## src/rtl/tone_scheduler_pkg.sv

```systemverilog
// Shared types and constants for the tone scheduler slice.
package tone_pkg;

    localparam int unsigned CLK_HZ = 50_000_000;

    typedef enum logic [1:0] {
        IDLE,
        PLAY,
        GAP
    } tone_state_t;

    typedef enum logic {
        REQ_SFX = 1'b0,
        REQ_MEL = 1'b1
    } req_id_t;

endpackage

```

## src/rtl/tone_scheduler_tick_gen.sv

```systemverilog
// Prescaler emitting a one-cycle tick every TICK_DIV clocks.
// restart_i zeroes the prescaler so the first tick lands TICK_DIV cycles later.
module tick_gen
    import tone_pkg::*;
#(
    parameter int unsigned TICK_DIV = 50000
) (
    input  logic clk_i,
    input  logic rst_ni,
    input  logic restart_i,
    output logic tick_o
);

    localparam int unsigned PW = (TICK_DIV > 1) ? $clog2(TICK_DIV) : 1;
    localparam logic [PW-1:0] LAST = PW'(TICK_DIV - 1);

    logic [PW-1:0] cnt_q, cnt_d;

    assign tick_o = !restart_i && (cnt_q == LAST);

    // Next prescaler value: restart wins, otherwise wrap at LAST.
    always_comb begin
        cnt_d = cnt_q;
        if (restart_i) begin
            cnt_d = '0;
        end else if (cnt_q == LAST) begin
            cnt_d = '0;
        end else begin
            cnt_d = cnt_q + PW'(1);
        end
    end

    // Prescaler register.
    always_ff @(posedge clk_i or negedge rst_ni) begin
        if (!rst_ni) begin
            cnt_q <= '0;
        end else begin
            cnt_q <= cnt_d;
        end
    end

endmodule

```

## src/rtl/tone_scheduler.sv

```systemverilog
// Arbitrates the tone divider between the sfx and melody requesters.
// Fixed priority to sfx; each note plays for dur ticks then a silent gap.
// Optional macro TONE_SCHEDULER_PREEMPT_EN lets an sfx request cut a
// melody note short.
module tone_scheduler
    import tone_pkg::*;
#(
    parameter int unsigned TICK_DIV  = 50000,
    parameter int unsigned GAP_TICKS = 20,
    parameter int unsigned DUR_W     = 16
) (
    input  logic             clk_i,
    input  logic             reset_i,
    input  logic             sfx_valid_i,
    input  logic [31:0]      sfx_divisor_i,
    input  logic [DUR_W-1:0] sfx_dur_i,
    output logic             sfx_ready_o,
    input  logic             mel_valid_i,
    input  logic [31:0]      mel_divisor_i,
    input  logic [DUR_W-1:0] mel_dur_i,
    output logic             mel_ready_o,
    output logic [31:0]      divisor_out_o,
    output logic             tone_en_o,
    output logic             busy_o,
    output logic             grant_id_o,
    output logic             done_o,
    output logic             aborted_o
);

    localparam logic [DUR_W-1:0] GAP_LD = DUR_W'(GAP_TICKS);
    localparam logic [DUR_W-1:0] ONE    = DUR_W'(1);

    tone_state_t      state_q;
    req_id_t          grant_q;
    logic [31:0]      div_q;
    logic             tone_q;
    logic             done_q;
    logic [DUR_W-1:0] cnt_q;

    logic             idle;
    logic             sfx_hs;
    logic             mel_hs;
    logic             accept;
    logic             tick;
    logic [31:0]      req_div;
    logic [DUR_W-1:0] req_dur;
    req_id_t          req_id;

    assign idle = (state_q == IDLE);

`ifdef TONE_SCHEDULER_PREEMPT_EN
    logic preempt_ok;
    logic abort_pulse;

    // A melody note in PLAY or GAP can be displaced by sfx.
    assign preempt_ok  = !idle && (grant_q == REQ_MEL);
    assign sfx_ready_o = idle || preempt_ok;
    // Only a cut during PLAY reports done; a GAP cut already had its done.
    assign abort_pulse = sfx_hs && preempt_ok && (state_q == PLAY);
    assign done_o      = done_q || abort_pulse;
    assign aborted_o   = abort_pulse;
`else
    assign sfx_ready_o = idle;
    assign done_o      = done_q;
    assign aborted_o   = 1'b0;
`endif

    assign mel_ready_o   = idle && !sfx_valid_i;
    assign sfx_hs        = sfx_valid_i && sfx_ready_o;
    assign mel_hs        = mel_valid_i && mel_ready_o;
    assign accept        = sfx_hs || mel_hs;

    assign busy_o        = !idle;
    assign divisor_out_o = div_q;
    assign tone_en_o     = tone_q;
    assign grant_id_o    = grant_q;

    // Select the winning request fields.
    always_comb begin
        req_div = mel_divisor_i;
        req_dur = mel_dur_i;
        req_id  = REQ_MEL;
        if (sfx_hs) begin
            req_div = sfx_divisor_i;
            req_dur = sfx_dur_i;
            req_id  = REQ_SFX;
        end
    end

    // Prescaler restarts on every accept so PLAY lasts exactly dur*TICK_DIV.
    tick_gen #(
        .TICK_DIV (TICK_DIV)
    ) u_tick_gen (
        .clk_i     (clk_i),
        .rst_ni    (reset_i),
        .restart_i (accept),
        .tick_o    (tick)
    );

    // Scheduler FSM with registered outputs; the tick counter counts down.
    always_ff @(posedge clk_i or negedge reset_i) begin
        if (!reset_i) begin
            state_q <= IDLE;
            grant_q <= REQ_SFX;
            div_q   <= '0;
            tone_q  <= 1'b0;
            done_q  <= 1'b0;
            cnt_q   <= '0;
        end else begin
            done_q <= 1'b0;
            if (accept) begin
                grant_q <= req_id;
                div_q   <= req_div;
                if (req_dur != '0) begin
                    state_q <= PLAY;
                    cnt_q   <= req_dur;
                    tone_q  <= (req_div != '0);
                end else begin
                    tone_q <= 1'b0;
                    done_q <= 1'b1;
                    if (GAP_TICKS != 0) begin
                        state_q <= GAP;
                        cnt_q   <= GAP_LD;
                    end else begin
                        state_q <= IDLE;
                        cnt_q   <= '0;
                    end
                end
            end else begin
                case (state_q)
                    PLAY: begin
                        if (tick) begin
                            if (cnt_q == ONE) begin
                                // Divisor held so the divider keeps running.
                                tone_q <= 1'b0;
                                done_q <= 1'b1;
                                if (GAP_TICKS != 0) begin
                                    state_q <= GAP;
                                    cnt_q   <= GAP_LD;
                                end else begin
                                    state_q <= IDLE;
                                    cnt_q   <= '0;
                                end
                            end else begin
                                cnt_q <= cnt_q - ONE;
                            end
                        end
                    end
                    GAP: begin
                        if (tick) begin
                            if (cnt_q == ONE) begin
                                state_q <= IDLE;
                                cnt_q   <= '0;
                            end else begin
                                cnt_q <= cnt_q - ONE;
                            end
                        end
                    end
                    default: begin
                        state_q <= IDLE;
                    end
                endcase
            end
        end
    end

endmodule

```

## config.mk

```make
export PLATFORM = asap7
export DESIGN_NAME = tone_scheduler
export DESIGN_NICKNAME = d
export VERILOG_FILES = /design/src/rtl/tone_scheduler_pkg.sv /design/src/rtl/tone_scheduler_tick_gen.sv /design/src/rtl/tone_scheduler.sv
export SDC_FILE = /design/constraint.sdc
export NUM_CORES = 1
export LEC_CHECK = 0
export CAP_MARGIN = 20
export CORE_MARGIN = 1
export CORE_UTILIZATION = 41
export CORNER = BC
export CTS_CLUSTER_DIAMETER = 50
export DETAILED_ROUTE_END_ITERATION = 10
export DONT_BUFFER_PORTS = 1
export PLACE_DENSITY_LB_ADDON = 0.05
export SETUP_SLACK_MARGIN = 15.0
export SKIP_LAST_GASP = 1
export SYNTH_ARGS = -nofsm -noshare
export SYNTH_HDL_FRONTEND = slang
export SYNTH_HIERARCHICAL = 1
export SYNTH_MINIMUM_KEEP_SIZE = 0
export SYNTH_SLANG_ARGS = --single-unit
```

## constraint.sdc

```tcl
# times in ps, capacitances in fF
create_clock -name clk_i -period 237 [get_ports clk_i]
set_input_delay 47.4 -clock clk_i [delete_from_list [all_inputs] [get_ports clk_i]]
set_output_delay 47.4 -clock clk_i [all_outputs]
set_load 5 [all_outputs]
```

==> out/metrics.cfg <==
[global_routing]
grt_max_degree = 71
grt_first_pass_wirelength_um = 2416
overflow = 0
gr-usage-all-layers_pct = 9.120
grt_pass1_vias = 4810

[critical_path]
cp-end-kind = register
cpPeakStageDelay_ps = 50
crit_arrival_ps = 276
crit_top_cell = OR4x1
critPathRequiredTime_ps = 271
worstSetupStartpointType = register
critPathSlowestCell = DFFASRHQNx1
path_max_fanout = 5
critical_path_class = reg2reg
crit_cells = 8
reg2reg_depth = 8
cp_top_family = simple AND/OR/NAND/NOR gates
cp_num_buf_inv = 1
crit_chain = OR4x2 -> OR4x1 -> OR4x1 -> INVx2 -> AND2x4 -> AND4x1 -> AND2x2 -> AO221x1

[min_path]
holdCritPathClass = in2reg
hold_path_depth = 2

[die]
initial_core_util_pct = 42.21
die_width_um = 14.46
die_area_um2 = 209.2
ios = 139
core_area_um2 = 150.9
die_h_um = 14.46
row_count = 45

[placement]
dp_slack_ps = -13.76
hpwl_um = 1169
gp_congestion = 0.5704
io_buffers = 0

[outcome]
violations = setup timing
status = finished, violations left

[yosys]
ys_types = 43
synthCells = 485
synth_top_area_share_pct = 41.06
yosys_warnings = 33
ys_async_sr_fraction_pct = 100.0
ys_seq_area_share_pct = 41.06
yosysTopAreaCell = DFFASRHQNx1
ys_ff_latch = 69
avgSynthCellArea_um2 = 0.1313
ys.flop_type = DFFASRHQNx1
synth_area_leaders = DFFASRHQNx1 (41%), OA211x2 (7.1%), NAND2x1 (6.6%)
synth_area_um2 = 63.70

[routing]
ant_nets = 0
dr_total_vias = 5096
firstDrtPassIters = 3
wl_um = 1589
drc = 0
drt_iter0_markers = 136
wl_m2_um = 608
dr_wl_m3_um = 692
viasPerCell = 7.188
wl_per_cell_um = 2.241
wl_m4_um = 180

[layout]
multi_input_area_um2 = 31.93
utilization_pct = 50.75
ff_latch_area_um2 = 26.16
layout_commonest_cell = INVx1
final_cell_mix = INVx1 (88), DFFASRHQNx1 (69), TIEHIx1 (69), NAND2x1 (47), OA211x2 (39)
n_fill_cell = 840
area_growth_syn_to_layout_pct = 20.23
nets = 714
diodes = 0
drive_gt1_share_pct = 35.22

[sta]
finClkSkew_ps = 2.791
slew_headroom_pct = 60.39
fin_crit_ps = 241.2
fmax_mhz = 4145
setup_violations = 6
period_share_pct = 101.8
rsz0062_at_grt = yes
worst_slew_pin_slew_ps = 126.7
slew_violations = 0
setup_slack_ps = -4.227
finalHoldViolCount = 0

[power]
ir_drop_mv = 2.648
power.density_nw_per_um2 = 9243
leakage_nw = 49.91
total_power_mw = 0.7079

[clocking]
clk_pin_slew_ps = 20
cts_buffers = 9
cts-htree-levels = 3
insertion_delay_ps = 47
cts_sinks = 69
cts_tree = done
cts_max_path_buffers = 2
root_buffer = BUFx4

[job]
drv_cap = 0

## synthesized netlist by cell type (all sizes together) (2+ instances only)
| master | instances |
|---|---|
| INV | 90 |
| DFFASRHQN | 69 |
| NAND2 | 49 |
| OA211 | 39 |
| OA21 | 36 |
| BUF | 26 |
| AO21 | 23 |
| AND3 | 22 |
| OR4 | 21 |
| AND2 | 20 |
| OR5 | 18 |
| OR3 | 13 |
| OAI21 | 10 |
| AND4 | 5 |
| AO221 | 5 |
| AO22 | 5 |
| AO32 | 4 |
| AOI22 | 3 |
| NOR2 | 3 |
| OR2 | 3 |
| XOR2 | 3 |
| AOI211 | 2 |
| AOI21 | 2 |
| NAND3 | 2 |
| OA22 | 2 |
| TIEHI | 2 |
## cell families (layout without fill, tap and decap cells)
| family | count (synthesis) | after routing | share of synthesized area, % |
|---|---|---|---|
| xor+xnor | 4 | 4 | 1.007 |
| buf+inv | 116 | 181 | 9.659 |
| simple gates | 157 | 159 | 23.71 |
| compound gates | 136 | 136 | 24.35 |
| other cells | 3 | 70 | 0.2060 |
| flops | 69 | 69 | 41.06 |
## per-stage QoR
stage               area [µm²]  instances  TNS [ps]  hold slack, ps
detailed placement       70.54        648    -118.9           31.90
global route             76.59        709    -105.1           7.779
floorplan                66.98        552    -146.9           30.50
global placement         70.54        648    -96.79           31.85
finish                   76.59        709    -7.769           10.81
CTS                      74.88        695    -44.30        0.005586
## where the power goes
part	internal, mW	switching (mW)
registers	0.316	0
clock network	0.176	0.172
logic	0.0176	0.0262
## worst reg2reg max path: stages, from the launching register on
cell and delay [ps]:
DFFASRHQNx1 50, OR4x2 35, OR4x1 29, OR4x1 27
INVx2 12, AND2x4 19, AND4x1 27, AND2x2 16
AO221x1 14
## what timing repair did
action / CTS / global route
hold buffers: 26 / 9
endpoints found under the setup margin: 19 / 20
cloned: 2 / 0
hold endpoints to repair: 94 / 8
pin swaps: 9 / 3
resized for setup: 2 / 3
setup buffers: 3 / 3
## sequential cells by signal, summed over array words and instances, names as in the netlist
signal / cells
divisor_out_o: 32
cnt_q: 16
grant_id_o: 1
done_o: 1
u_tick_gen/cnt_q: 16
tone_en_o: 1
state_q: 2
## metal layers
layer / share of wire, % / GRT usage [%] / up-vias
M5: 6.8 / 4.794 / 0
M4: 11 / 3.734 / 90
M6: 0 / 0 / 0
M2: 38 / 20.87 / 2758
M3: 44 / 15.93 / 358
M1: - / - / 1890
M7: 0 / 0 / -
## layout make-up
class / instances / share of cell area (%)
tap: 90 / 3.427
tie: 70 / 3.998
inverter: 90 / 5.178
multi-input combinational: 299 / 41.69
clock buffer: 12 / 2.037
sequential: 69 / 34.15
timing repair buffer: 75 / 9.081
clock inverter: 4 / 0.4378
## path summary, 6_finish.rpt
kind                                       endpoint                start  slack, ps
max in group asynchronous                  cnt_q[7]              reset_i        158
worst min-delay path              divisor_out_o[17]    sfx_divisor_i[17]         11
worst max register to register             cnt_q[3]  u_tick_gen/cnt_q[2]         -4
worst min register to register  u_tick_gen/cnt_q[3]  u_tick_gen/cnt_q[3]         51
worst max-delay path                       cnt_q[3]  u_tick_gen/cnt_q[2]         -4
min in group asynchronous                grant_id_o              reset_i         17
(Power assumes the default switching activity.)
